## src/rtl/nt_level_scheduler.sv

```systemverilog
// Arbitrates requester stimuli, flush and homeostatic decay onto the single
// inc/dec/fast/setval strobe set of a shared neurotransmitter level register.
module nt_level_scheduler #(
  parameter int NREQ         = 4,
  parameter int N            = 8,
  parameter int DECAY_PERIOD = 16,
  parameter int BASELINE     = 2,
  parameter int IDW          = 2
) (
  input  logic            clk,
  input  logic            rst_n,
  input  logic [NREQ-1:0] req_valid,
  input  logic [NREQ-1:0] req_dir,
  input  logic [NREQ-1:0] req_fast,
  output logic [NREQ-1:0] req_ready,
  input  logic            flush,
  input  logic [N-1:0]    level,
  output logic            inc,
  output logic            dec,
  output logic            fast,
  output logic            setval,
  output logic [IDW-1:0]  grant_id,
  output logic            decay_evt
);

  localparam int DCW = (DECAY_PERIOD > 2) ? $clog2(DECAY_PERIOD) : 1;
  localparam logic [DCW-1:0] DCNT_RELOAD = DCW'(DECAY_PERIOD - 1);
  localparam logic [N-1:0]   BASE_LVL    = N'(BASELINE);
  localparam logic [IDW-1:0] LAST_IDX    = IDW'(NREQ - 1);

  logic [IDW-1:0] rr;
  logic [DCW-1:0] dcnt;
  logic           decay_pending;
  logic           settle;

  logic           gnt_hit_p0;
  logic [IDW-1:0] gnt_idx_p0;
  logic           decay_go_p0;
  logic           lvl_hi_p0;
  logic           lvl_lo_p0;

  // Stage p0: rotating-priority search starting at rr, plus decay decision
  always_comb begin
    gnt_hit_p0 = 1'b0;
    gnt_idx_p0 = '0;
    req_ready  = '0;
    for (int k = 0; k < NREQ; k++) begin
      int j;
      j = int'(rr) + k;
      if (j >= NREQ) j = j - NREQ;
      if (!gnt_hit_p0 && req_valid[j]) begin
        gnt_hit_p0 = 1'b1;
        gnt_idx_p0 = IDW'(j);
      end
    end
    if (!flush && gnt_hit_p0) req_ready[gnt_idx_p0] = 1'b1;
  end

  assign decay_go_p0 = !flush && !gnt_hit_p0 && decay_pending && !settle;
  assign lvl_hi_p0   = level > BASE_LVL;
  assign lvl_lo_p0   = level < BASE_LVL;

  // Stage p1: registered strobes towards the level register
  always_ff @(posedge clk or negedge rst_n) begin
    if (!rst_n) begin
      inc       <= 1'b0;
      dec       <= 1'b0;
      fast      <= 1'b0;
      setval    <= 1'b0;
      decay_evt <= 1'b0;
      grant_id  <= '0;
      rr        <= '0;
      settle    <= 1'b0;
    end else begin
      inc       <= 1'b0;
      dec       <= 1'b0;
      fast      <= 1'b0;
      setval    <= 1'b0;
      decay_evt <= 1'b0;
      settle    <= 1'b0;
      if (flush) begin
        setval <= 1'b1;
        settle <= 1'b1;
      end else if (gnt_hit_p0) begin
        inc      <= req_dir[gnt_idx_p0];
        dec      <= ~req_dir[gnt_idx_p0];
        fast     <= req_fast[gnt_idx_p0];
        grant_id <= gnt_idx_p0;
        rr       <= (gnt_idx_p0 == LAST_IDX) ? '0 : gnt_idx_p0 + 1'b1;
        settle   <= 1'b1;
      end else if (decay_go_p0) begin
        // level already at baseline: the pending step is consumed silently
        if (lvl_hi_p0) begin
          dec       <= 1'b1;
          decay_evt <= 1'b1;
          settle    <= 1'b1;
        end else if (lvl_lo_p0) begin
          inc       <= 1'b1;
          decay_evt <= 1'b1;
          settle    <= 1'b1;
        end
      end
    end
  end

  // Decay timebase; a new period landing on an issue edge re-arms the step
  always_ff @(posedge clk or negedge rst_n) begin
    if (!rst_n) begin
      dcnt          <= DCNT_RELOAD;
      decay_pending <= 1'b0;
    end else if (flush) begin
      dcnt          <= DCNT_RELOAD;
      decay_pending <= 1'b0;
    end else if (dcnt == '0) begin
      dcnt          <= DCNT_RELOAD;
      decay_pending <= 1'b1;
    end else begin
      dcnt <= dcnt - 1'b1;
      if (decay_go_p0) decay_pending <= 1'b0;
    end
  end

endmodule

```

## config.mk

```make
export PLATFORM = asap7
export DESIGN_NAME = nt_level_scheduler
export DESIGN_NICKNAME = d
export VERILOG_FILES = /design/src/rtl/nt_level_scheduler.sv
export SDC_FILE = /design/constraint.sdc
export NUM_CORES = 1
export LEC_CHECK = 0
export BUFFER_PORTS_ARGS = -buffer_cell BUFx2_ASAP7_75t_R
export CAP_MARGIN = 20
export CORE_MARGIN = 1.5
export CORE_UTILIZATION = 55
export CORNER = TC
export DETAILED_ROUTE_END_ITERATION = 10
export PLACE_DENSITY = 0.85
export REMOVE_ABC_BUFFERS = 1
export SETUP_SLACK_MARGIN = 10.0
export SYNTH_ARGS = -nofsm -noshare
export SYNTH_HDL_FRONTEND = slang
export SYNTH_SLANG_ARGS = --single-unit
export TNS_END_PERCENT = 5
```

## constraint.sdc

```tcl
# times in ps, capacitances in fF
create_clock -name clk -period 745 [get_ports clk]
set_clock_uncertainty 15 [all_clocks]
set_input_delay 74.5 -clock clk [delete_from_list [all_inputs] [get_ports clk]]
set_output_delay 74.5 -clock clk [all_outputs]
set_load 5 [all_outputs]
```

Yosys cells after proc, flatten, opt, wreduce, memory -nomap -nowiden

Index checks and enable logic that the tools add are counted.

Add/sub/neg operators: 9
Multiply operators: 0
Div/mod/pow operators: 0
Order comparisons: 12
Eq/ne operators: 1
Shifts and indexed selects: 0
Mux-type cells: 55
Bitwise logic cells: 2
Reduce and logical (&&, ||, !) cells: 17

Operators with widths:

| kind                  | count |
|---|---|
| $lt A32 B4 Y1 const B | 4 |
| $mux W32              | 4 |
| $mux W1               | 36 |
| $bmux W1 S2           | 6 |
| $mux W4               | 3 |
| $sub A3 B3 Y4 const B | 3 |
| $mux W2               | 5 |
| $ge A3 B3 Y1 const B  | 3 |
| $gt A8 B2 Y1 const B  | 1 |
| $logic_and A1 B1 Y1   | 8 |
| $lt A8 B2 Y1 const B  | 1 |
| $add A2 B2 Y3 const B | 2 |
| $logic_not A1 Y1      | 6 |
| $logic_not A4 Y1      | 1 |
| $sub A2 B3 Y4 const B | 1 |
| $sub A4 B1 Y4 const B | 1 |
| $add A2 B1 Y3 const B | 1 |
| $ge A2 B3 Y1 const B  | 1 |
| $lt A2 B3 Y1 const B  | 1 |
| $reduce_bool A3 Y1    | 1 |
| $add A2 B1 Y2 const B | 1 |
| $demux W1 S2          | 1 |
| $eq A2 B2 Y1 const B  | 1 |
| $ge A2 B1 Y1 const B  | 1 |
| other kinds (2)       | 3 |

Register bits: 15
Latch bits: 0
RAM bits: 0
ROM bits: 0
Input port bits: 23
Output and inout port bits: 11
Logic and storage cells: 106
Memories kept: 0

Logic depth before layout (Yosys ltp)

Gate-level depths: netlist of run 1.

Depth in word-level cells: 22
Gate-level depth with buffers: 6
Depth with buffers taken out: 5

Worst setup path before layout of run 1

Ideal clock, no wire load.

Kind: input -> output
From: input req_valid[1]
To: output req_ready[0]
Arrival time: 208.9 ps
Data required time: 655.5 ps
Path slack: 446.6 ps
Cell stages on the path: 4
Buffers on the path: 0
Cell sequence: INVx1 -> AOI221x1 -> OAI21x1 -> AND3x1

Longest elaborated chain between the ends: 18
Elaborated cells between the ends (all ways): 33
Those cells by class: order compare (2); mux (23); reduce/logical (8)

RTL lines:

| element                                                                   | line | RTL |
|---|---|---|
| start: declaration                                                        | 12   | `input logic [NREQ-1:0] req_valid,` |
| $bmux W1 S2                                                               | 51   | `if (!gnt_hit_p0 && req_valid[j]) begin` |
| $mux W1 (not written as such) (2 in a row)                                | 51   |  |
| $mux W1                                                                   | 51   |  |
| $logic_not A1 Y1                                                          | 51   |  |
| $logic_and A1 B1 Y1                                                       | 51   |  |
| $mux W1                                                                   | 51   |  |
| $logic_not A1 Y1                                                          | 51   |  |
| $logic_and A1 B1 Y1                                                       | 51   |  |
| $mux W1                                                                   | 51   |  |
| $logic_not A1 Y1                                                          | 51   |  |
| $logic_and A1 B1 Y1                                                       | 51   |  |
| $mux W2                                                                   | 51   |  |
| $lt A2 B3 Y1 (not written as such) / $ge A2 B1 Y1 (equally long branches) | 56   | `if (!flush && gnt_hit_p0) req_ready[gnt_idx_p0] = 1'b1;` |
| $logic_and A1 B1 Y1 (not written as such)                                 | 56   |  |
| $mux W1 (not written as such)                                             | 56   |  |
| $demux W1 S2                                                              | 56   |  |
| $mux W4 (*)                                                               | 56   |  |
| end: declaration                                                          | 15   | `output logic [NREQ-1:0] req_ready,` |

Every way passes the cells marked *; elsewhere a longest branch is shown, timed or not. The select of a mux whose other input is x is not followed.

Worst setup path after layout of run 1

From: register rr[1]
To: output req_ready[2]

Longest elaborated chain between the ends: 20
Elaborated cells between the ends (all ways): 48
Those cells by class: add/sub (7); order compare (6); mux (27); reduce/logical (8)

RTL lines:

| element                                                | line | RTL |
|---|---|---|
| start: declaration                                     | 31   | `logic [IDW-1:0] rr;` |
| start signal: assignment                               | 89   | `rr <= (gnt_idx_p0 == LAST_IDX) ? '0 : gnt_idx_p0 + 1'b1;` |
| branches (longest 19 deep; another with $sub A3 B3 Y4) | n/a  |  |
| $mux W4 (*)                                            | 56   |  |

Every way passes the cells marked *. The select of a mux whose other input is x is not followed.

==> reports/results.tsv, run 1 <==
metric	value	unit
hold_viol_final	0	
synth-seq-cells	15	
syn_avg_cell_area	0.145	um^2
clk_pin_slew	28	ps
cts_buffers	3	
layout_common_cells	36 x BUFx2, 15 x INVx1, 15 x DFFASRHQNx1, 15 x TIEHIx1, 10 x AO21x1	
cp.arrival	289	ps
cts_hold_buf	0	
dr_wl_m4	36	um
wl_m2	101	um
viasPerCell	6.05	
m4_usage	2.71	%
drcViolationCount	0	
die_h	7.97	um
grt_pass1_wl	437	um
critPathMaxStageDelay	72	ps
hpwl	240	um
initial_utilization	60.3	%
track_usage	5.55	%
drt_iter0_drc	52	
antenna_left	0	
tns	0	ps
gp_congestion	0.514	
critPathCaptureType	primary output	
maxCapViolCount	0	
synthDistinctLibCells	24	
ys_warn_count	1	
synth_cells	94	
use_m3	10.6	%
cts_tree	built	
ctsRootBufferMaster	BUFx2	
grt_pass1_vias	1007	
io_pins	34	
wire_per_inst	1.62	um
finalSetupViolCount	0	
final_common_cell	BUFx2	
post_cts_resize_count	0	
cts_sinks	15	
period_share	50.8	%
max_slew_margin	77.2	%
wl_m3	129	um
via_count	1077	
clk_latency	43	ps
drive_above_1_share	44.4	%
h-tree-depth	1	
overflow	0	
total_power	0.0000916	W
grtUsagem2	11.9	%
pwr_density_cell	5120	nW/um^2
diodes	0	
worst_slew_pin_slew	72.9	ps
final_nets	168	
die_area	63.6	um^2
status	finished clean	
area_growth_syn_to_layout	31.5	%
row_count	17	
io_buffers	33	
dpl_cell_area	17.5	um^2
core-area	22.6	um^2
p_leak	11.9	nW
period_minus_slack	378	ps
grt_max_degree	16	
syn_area	13.6	um^2
max_freq	2640	MHz
worstPathMaxFanout	8	
hold_class	input pin to asynchronous set/reset pin	
cts_buffer_depth	2	
drt_first_pass_iters	3	
cts_setup_buffers	0	
path_cells	INVx1 > AOI221x1 > OAI21x1 > AND3x1 > BUFx2	
final_cell_area	17.9	um^2
dieWidth	7.97	um
cp_slowest_cell	DFFASRHQNx1	
nFillCells	116	
cp-start-kind	register	
slew_violations	0	
rsz0062_at_grt	false	
path_class	register to primary output	
totalWireLength	288	um
cp.required	656	ps
grt.busiest_layer	M2	
yosysSeqAreaShare	41.8	%
ir_drop	0.00234	V
-- worst paths after layout --
| check | start | cells past startpoint | endpoint | slack (ps) |
|---|---|---|---|---|
| worst max-delay path | rr[1] | 5 | req_ready[2] | 367 |
| worst min-delay path | rst_n | 1 | setval | 17 |
| worst max register to register | rr[0] | 4 | inc | 468 |
| worst min register to register | grant_id[1] | 2 | grant_id[1] | 55 |
| max in group asynchronous | rst_n | 1 | dcnt[2] | 653 |
| min in group clk | flush | 1 | setval | 19 |
-- kinds of logic (layout without fill, tap and decap cells) --
kind of cell | Yosys count | in the layout | share of synthesized area [%]
compound gates | 30 | 30 | 27.1
xor+xnor | 4 | 4 | 4.72
buf+inv | 17 | 53 | 6.43
flops | 15 | 15 | 41.8
other cells | 1 | 15 | 0.322
simple gates | 27 | 27 | 19.6
-- per-stage QoR --
step	utilization [%]	worst slack, ps	cells	hold WS (ps)
2_1_floorplan	-	445	107	32.8
3_3_place_gp	77.4	403	174	55.7
3_5_place_dp	77.4	400	174	55.6
4_1_cts	79.3	368	178	17.8
5_1_grt	79.3	356	178	15.9
6_report	79.3	367	178	17.1
-- final cells by class --
cell class              instances  area, um^2  area share (%)
flip-flops and latches         15        5.69            31.8
inverters                      16       0.729            4.07
tie cells                      15       0.656            3.67
multi-input cells              61        7.00            39.1
well taps                      34       0.991            5.54
repair buffers                 33        2.41            13.4
clock buffers                   4       0.423            2.36
-- Yosys cell counts --
cell / number / area (um^2)
AND2x2: 6 / 0.525
AND3x1: 5 / 0.437
AND5x2: 1 / 0.292
AO211x2: 2 / 0.467
AO21x1: 10 / 0.875
AO22x1: 1 / 0.131
AO31x2: 1 / 0.233
AOI21x1: 2 / 0.233
AOI221x1: 2 / 0.408
BUFx6f: 1 / 0.146
DFFASRHQNx1: 15 / 5.69
INVx1: 15 / 0.656
INVx3: 1 / 0.0729
NAND2x1: 7 / 0.612
OA211x2: 6 / 0.700
OA21x2: 4 / 0.408
OAI21x1: 2 / 0.233
OR2x2: 2 / 0.175
OR3x1: 1 / 0.0875
OR4x1: 3 / 0.306
OR5x1: 2 / 0.233
TIEHIx1: 1 / 0.0437
XNOR2x2: 2 / 0.321
XOR2x2: 2 / 0.321
-- worst max-delay path: cells and delay by family, from the launching register on --
kind                   cells  cell delay [ps]
buffers and inverters      2               52
AO/OA/AOI/OAI              2               90
flip-flops                 1               72
AND/OR/NAND/NOR            1               32
-- flip-flops by register name (all words and copies together), names as in the netlist --
register,cells
dcnt,4
grant_id,2
rr,2
dec,1
decay_evt,1
decay_pending,1
fast,1
inc,1
settle,1
setval,1
-- power by group --
part | switching [W] | leakage [nW] | total [W] | internal [W]
clock | 0.00000758 | 0.512 | 0.0000173 | 0.00000974
combinational | 0.0000251 | 8.72 | 0.0000455 | 0.0000204
sequential | 0.00000309 | 2.67 | 0.0000288 | 0.0000257
total | 0.0000358 | 11.9 | 0.0000916 | 0.0000558
-- per-layer routing --
metal	vias up	share of wire [%]
M1	413	-
M5	0	6.9
M4	17	13
M3	77	45
M7	-	0
M2	570	35
M6	0	0
No activity file was read; power rests on OpenSTA's default activity.
==> run 2, diff against run 1 <==
--- a/config.mk
+++ b/config.mk
@@ -7,11 +7,12 @@
 export LEC_CHECK = 0
 export BUFFER_PORTS_ARGS = -buffer_cell BUFx2_ASAP7_75t_R
 export CAP_MARGIN = 20
+export CORE_ASPECT_RATIO = 0.6
 export CORE_MARGIN = 1.5
-export CORE_UTILIZATION = 55
+export CORE_UTILIZATION = 46
 export CORNER = TC
 export DETAILED_ROUTE_END_ITERATION = 10
-export PLACE_DENSITY = 0.85
+export PLACE_DENSITY = 0.76
 export REMOVE_ABC_BUFFERS = 1
 export SETUP_SLACK_MARGIN = 10.0
 export SYNTH_ARGS = -nofsm -noshare
==> constraint.sdc (replaced) <==
# times in ps, capacitances in fF
create_clock -name clk -period 330 [get_ports clk]
set_clock_uncertainty 15 [all_clocks]
set_input_delay 33 -clock clk [delete_from_list [all_inputs] [get_ports clk]]
set_output_delay 33 -clock clk [all_outputs]
set_load 5 [all_outputs]
==> run 2 against run 1 <==
Sequential power grew 120%. Sequential share of layout area shrank 0.78 points. Non-clock buffer count grew 9. Cell count grew 2.8%. Register-to-register slack lost 410 ps. Core utilization shrank 14 points. Global-route usage shrank 0.37 points. Cell area grew 2.5%. Clock-buffer cell count is the same. Largest cell class unchanged. Largest power group unchanged. Highest routed layer unchanged.
==> reports/results.tsv, run 2 (synthesis results as in run 1) <==
metric	value	unit	change
r2r_slack	62	ps	-406 ps
slew_violations	0		unchanged
status	finished clean		
grt_max_degree	12		-4
hold_class	input pin to register		
drt_first_pass_iters	2		-1
viasPerCell	6.08		+0.43%
h-tree-depth	1		unchanged
row_count	15		-2
maxCapViolCount	0		unchanged
io_buffers	33		unchanged
diodes	0		unchanged
hold_start	req_dir[0]		
io_pins	34		unchanged
clk_pin_slew	26	ps	about the same
multi_input_area	7.00	um^2	unchanged
regMostFlops	dcnt		
top_regs	dcnt x4, grant_id x2, rr x2		
period_minus_slack	307	ps	
largest_register_ffs	4		unchanged
worstPathMaxFanout	5		-3
critPathCaptureType	primary output		
final_nets	177		+5.4%
path_class	register to primary output		
max_freq	3260	MHz	
critical_path.startpoint	rr[0]		
period_share	93.0	%	
dp.cells	170		-2.3%
nFillCells	145		+25%
dieWidth	10.0	um	+26%
track_usage	5.18	%	-0.37 points
layout_common_cells	43 x BUFx2, 15 x INVx1, 15 x DFFASRHQNx1, 15 x TIEHIx1, 10 x AO21x1		
finalSetupViolCount	0		unchanged
drt_iter0_drc	15		-71%
hold_viol_final	0		unchanged
pwr_density_cell	11100	nW/um^2	+120%
cts_buffers	3		unchanged
post_cts_resize_count	0		unchanged
cp.arrival	259	ps	-30 ps
ctsRootBufferMaster	BUFx2		
gp_congestion	0.494		-4.0%
worst_slew_pin_slew	74.5	ps	+1.65 ps
ff2ff_path_depth	6		+2
hpwl	240	um	-0.13%
tns	0	ps	unchanged
critPathMaxStageDelay	79	ps	+6 ps
seqCellArea	5.69	um^2	unchanged
cts_tree	built		
grt_pass1_vias	1063		+5.6%
cts_buffer_depth	2		unchanged
antenna_left	0		unchanged
totalWireLength	296	um	+2.8%
rsz0062_at_grt	false		
path_cells	AO21x1 > NAND2x1 > OA21x2 > AND3x1 > BUFx2		
final_common_cell	BUFx2		
die_area	72.3	um^2	+14%
initial_utilization	48.2	%	-12 points
core-area	28.2	um^2	+25%
dr_wl_m4	33	um	-8.3%
overflow	0		unchanged
drive_above_1_share	47.7	%	+3.3 points
clk_latency	44	ps	about the same
drcViolationCount	0		unchanged
area_growth_syn_to_layout	34.8	%	
p_leak	12.4	nW	+4.2%
stdcell_count	183		+2.8%
wl_m3	128	um	-0.78%
cp-start-kind	register		
grt_pass1_wl	474	um	+8.5%
cp_slowest_cell	DFFASRHQNx1		
ir_drop	0.00285	V	+22%
worstHoldPathCells	3		
cts_sinks	15		unchanged
timing.rr.start	rr[0]		
die_h	7.21	um	-9.5%
via_count	1112		+3.2%
max_slew_margin	76.7	%	-0.52 points
cp.required	282	ps	-373 ps
wire_per_inst	1.62	um	about the same
wl_m2	113	um	+12%
## run 2: changes by cell type in the layout (fill, tap and decap cells not counted)
cell	delta
BUFx2	+7
BUFx3	+3
BUFx10	-1
## run 2: area by class of cell
type                            count  area share [%]
Tie cell                           15            3.58
Tap cell                           30            4.77
Timing Repair Buffer               42            16.9
Inverter                           16            3.97
Sequential cell                    15            31.0
Clock buffer                        4            1.59
Multi-Input combinational cell     61            38.2
## run 2: routing by layer
metal	track usage (%)	share of wire (%)	vias to the layer above
M1	-	-	431
M2	11.2	38	591
M3	9.28	43	68
M4	2.82	11	22
M5	2.19	7.1	0
M6	0	0	0
M7	0	0	-
## run 2: what timing repair did
action / CTS / global route
endpoints found under the hold margin: 17 / 0
hold buffers: 6 / 0
pin swaps: 1 / 2
setup buffers: 2 / 1
endpoints found under the setup margin: 2 / 2
cloned: 0 / 0
## run 2: worst max-delay path, delay by kind of cell (launching register included)
| family | cells | cell delay [ps] |
|---|---|---|
| AO/OA/AOI/OAI | 2 | 64 |
| buffers and inverters | 1 | 28 |
| flip-flops | 1 | 79 |
| AND/OR/NAND/NOR | 2 | 43 |
## run 2: worst paths after layout
| kind | endpoint |
|---|---|
| worst max-delay path | req_ready[2] |
| worst min-delay path | dec |
| worst min register to register | grant_id[1] |
| max in group asynchronous | dec |
| min in group asynchronous | dcnt[0] |
| worst max register to register | inc |
## run 2: stage by stage
step           cell area (um^2)  hold slack [ps]  setup WS, ps  utilization [%]  total power (W)
2_1_floorplan              14.1            -8.67          74.1                -         0.000146
3_3_place_gp               17.4             28.0          58.6             61.5         0.000168
3_5_place_dp               17.4             28.1          53.5             61.5         0.000169
4_1_cts                    18.3             4.66          15.2             64.7         0.000202
5_1_grt                    18.3             3.74          13.1             65.0         0.000211
6_report                   18.3             5.29          23.0             65.0         0.000204
## run 2: where the power goes
part / total [W] / internal [W] / switching (W)
Clock: 0.0000292 / 0.0000123 / 0.0000168
Sequential: 0.0000643 / 0.0000580 / 0.00000633
Combinational: 0.000111 / 0.0000520 / 0.0000586
Total: 0.000204 / 0.000122 / 0.0000818
==> run 3, diff against run 2 <==
--- a/config.mk
+++ b/config.mk
@@ -9,10 +9,11 @@
 export CAP_MARGIN = 20
 export CORE_ASPECT_RATIO = 0.6
 export CORE_MARGIN = 1.5
-export CORE_UTILIZATION = 46
+export CORE_UTILIZATION = 48
 export CORNER = TC
+export CTS_BUF_LIST = BUFx2_ASAP7_75t_R
 export DETAILED_ROUTE_END_ITERATION = 10
-export PLACE_DENSITY = 0.76
+export PLACE_DENSITY = 0.79
 export REMOVE_ABC_BUFFERS = 1
 export SETUP_SLACK_MARGIN = 10.0
 export SYNTH_ARGS = -nofsm -noshare
==> run 3 against run 2 <==
Setup slack lost 4.1 ps. Power grew 4.5%. Core utilization grew 6.9 points. Hold slack lost 0.30 ps. Global-route usage grew 0.36 points. Wire length grew 2.7%. Flip-flop and latch count is the same. Register-to-register slack lost 4 ps. Cell area grew 1.6%. Die area shrank 2.7%. Via count grew 1.3%. Cell count grew 1.1%. Critical path type unchanged. Largest power group unchanged.
==> reports/results.tsv, run 3 (synthesis results as in run 1) <==
metric	value	unit	change
pwr_density_cell	11400	nW/um^2	+2.9%
nFillCells	143		-1.4%
hold_start	req_dir[0]		
max_slew_margin	78.1	%	+1.4 points
grt_max_degree	12		unchanged
area_growth_syn_to_layout	37.0	%	
fin_util	71.9	%	+6.9 points
maxCapViolCount	0		unchanged
wl_m3	142	um	+11%
ctsRootBufferMaster	BUFx2		
final_cell_area	18.6	um^2	+1.6%
gp_congestion	0.501		+1.5%
clk_latency	44	ps	about the same
path_class	register to primary output		
row_count	14		-1
cp.required	282	ps	about the same
final_nets	181		+2.3%
hpwl	250	um	+4.5%
cts_buffer_depth	2		unchanged
worstPathMaxFanout	6		+1
drt_iter0_drc	9		-6
top_regs	dcnt x4, grant_id x2, rr x2		
tns	0	ps	unchanged
io_pins	34		unchanged
antenna_left	0		unchanged
timing.rr.start	rr[1]		
cp.arrival	263	ps	+4 ps
dieWidth	9.87	um	-1.5%
via_count	1126		+1.3%
drive_above_1_share	49.0	%	+1.3 points
drcViolationCount	0		unchanged
totalWireLength	304	um	+2.7%
hold_viol_final	0		unchanged
drt_first_pass_iters	2		unchanged
io_buffers	33		unchanged
hold_class	input pin to register		
clk_pin_slew	28	ps	about the same
cts_tree	built		
wl_m2	99	um	-12%
period_share	94.3	%	+1.2 points
status	finished clean		
largest_register_ffs	4		unchanged
ir_drop	0.00273	V	-4.5%
cts_buffers	3		unchanged
worst_slew_pin_slew	70.0	ps	-4.52 ps
cts_sinks	15		unchanged
dpl_cell_area	17.3	um^2	-0.34%
final_common_cell	BUFx2		
wire_per_inst	1.64	um	+1.6%
die_area	70.3	um^2	-2.7%
critical_path.startpoint	rr[1]		
h-tree-depth	1		unchanged
rsz0062_at_grt	false		
core-area	25.9	um^2	-8.1%
track_usage	5.54	%	+0.36 points
cp-start-kind	register		
grt_pass1_wl	494	um	+4.2%
period_minus_slack	311	ps	+4.11 ps
slew_violations	0		unchanged
diodes	0		unchanged
max_freq	3210	MHz	-1.3%
grt_pass1_vias	1160		+9.1%
seqCellArea	5.69	um^2	unchanged
finalSetupViolCount	0		unchanged
multi_input_area	7.00	um^2	unchanged
dr_wl_m4	36	um	+9.1%
regMostFlops	dcnt		
critPathCaptureType	primary output		
overflow	0		unchanged
layout_common_cells	43 x BUFx2, 15 x INVx1, 15 x DFFASRHQNx1, 15 x TIEHIx1, 10 x AO21x1		
viasPerCell	6.09		+0.16%
initial_utilization	52.5	%	+4.3 points
die_h	7.12	um	-1.2%
p_leak	12.8	nW	+3.4%
==> run 3: changes by cell type in the layout (fill, tap and decap cells not counted), sizes merged <==
| cell | previous run | this run |
|---|---|---|
| BUF | 46 | 50 |
==> run 3: metrics by stage <==
step                total power, W  setup WS, ps  cells  hold slack (ps)
finish                    0.000213          18.9    185             5.00
global route              0.000221          9.86    185             4.83
CTS                       0.000204          9.85    180             5.19
detailed placement        0.000170          48.8    168             28.4
global placement          0.000168          58.4    168             28.3
floorplan                 0.000146          74.1    107            -8.67
==> run 3: critical path, cell delays in order, from the launching register on <==
cell         delay (ps)
DFFASRHQNx1          67
INVx1                19
OA211x2              50
OAI21x1              25
AND3x1               29
BUFx2                28
==> run 3: cell type report <==
| cell class | instances | share of cell area, % |
|---|---|---|
| Timing Repair Buffer | 46 | 18.5 |
| Clock buffer | 4 | 1.56 |
| Multi-Input combinational cell | 61 | 37.6 |
| Sequential cell | 15 | 30.5 |
| Tap cell | 28 | 4.38 |
| Inverter | 16 | 3.91 |
| Tie cell | 15 | 3.52 |
==> run 3: repair_timing <==
action	CTS	global route
hold buffers	6	0
setup endpoints to repair	2	4
setup buffers	2	5
endpoints found under the hold margin	17	0
pin swaps	1	1
gates resized for setup	0	0
==> run 3: path summary, 6_finish.rpt <==
kind                                      to  slack [ps]  cells past startpoint
worst min register to register   grant_id[0]          54                      2
max in group asynchronous               fast         231                      5
min in group asynchronous            dcnt[0]          14                      4
worst max-delay path            req_ready[0]          19                      5
worst max register to register           inc          58                      6
worst min-delay path                     dec           5                      3
==> run 3: power by group <==
group | switching, W | internal (W) | leakage, nW
clock network | 0.0000176 | 0.0000123 | 0.273
logic | 0.0000610 | 0.0000586 | 9.88
registers | 0.00000585 | 0.0000580 | 2.67
==> run 3: per-layer routing <==
metal	vias up	track usage, %	part of all wire (%)
M3	83	11.3	47
M7	-	0	0
M6	0	0	0
M1	439	-	-
M5	0	2.89	8.2
M4	26	2.64	12
M2	578	10.3	33
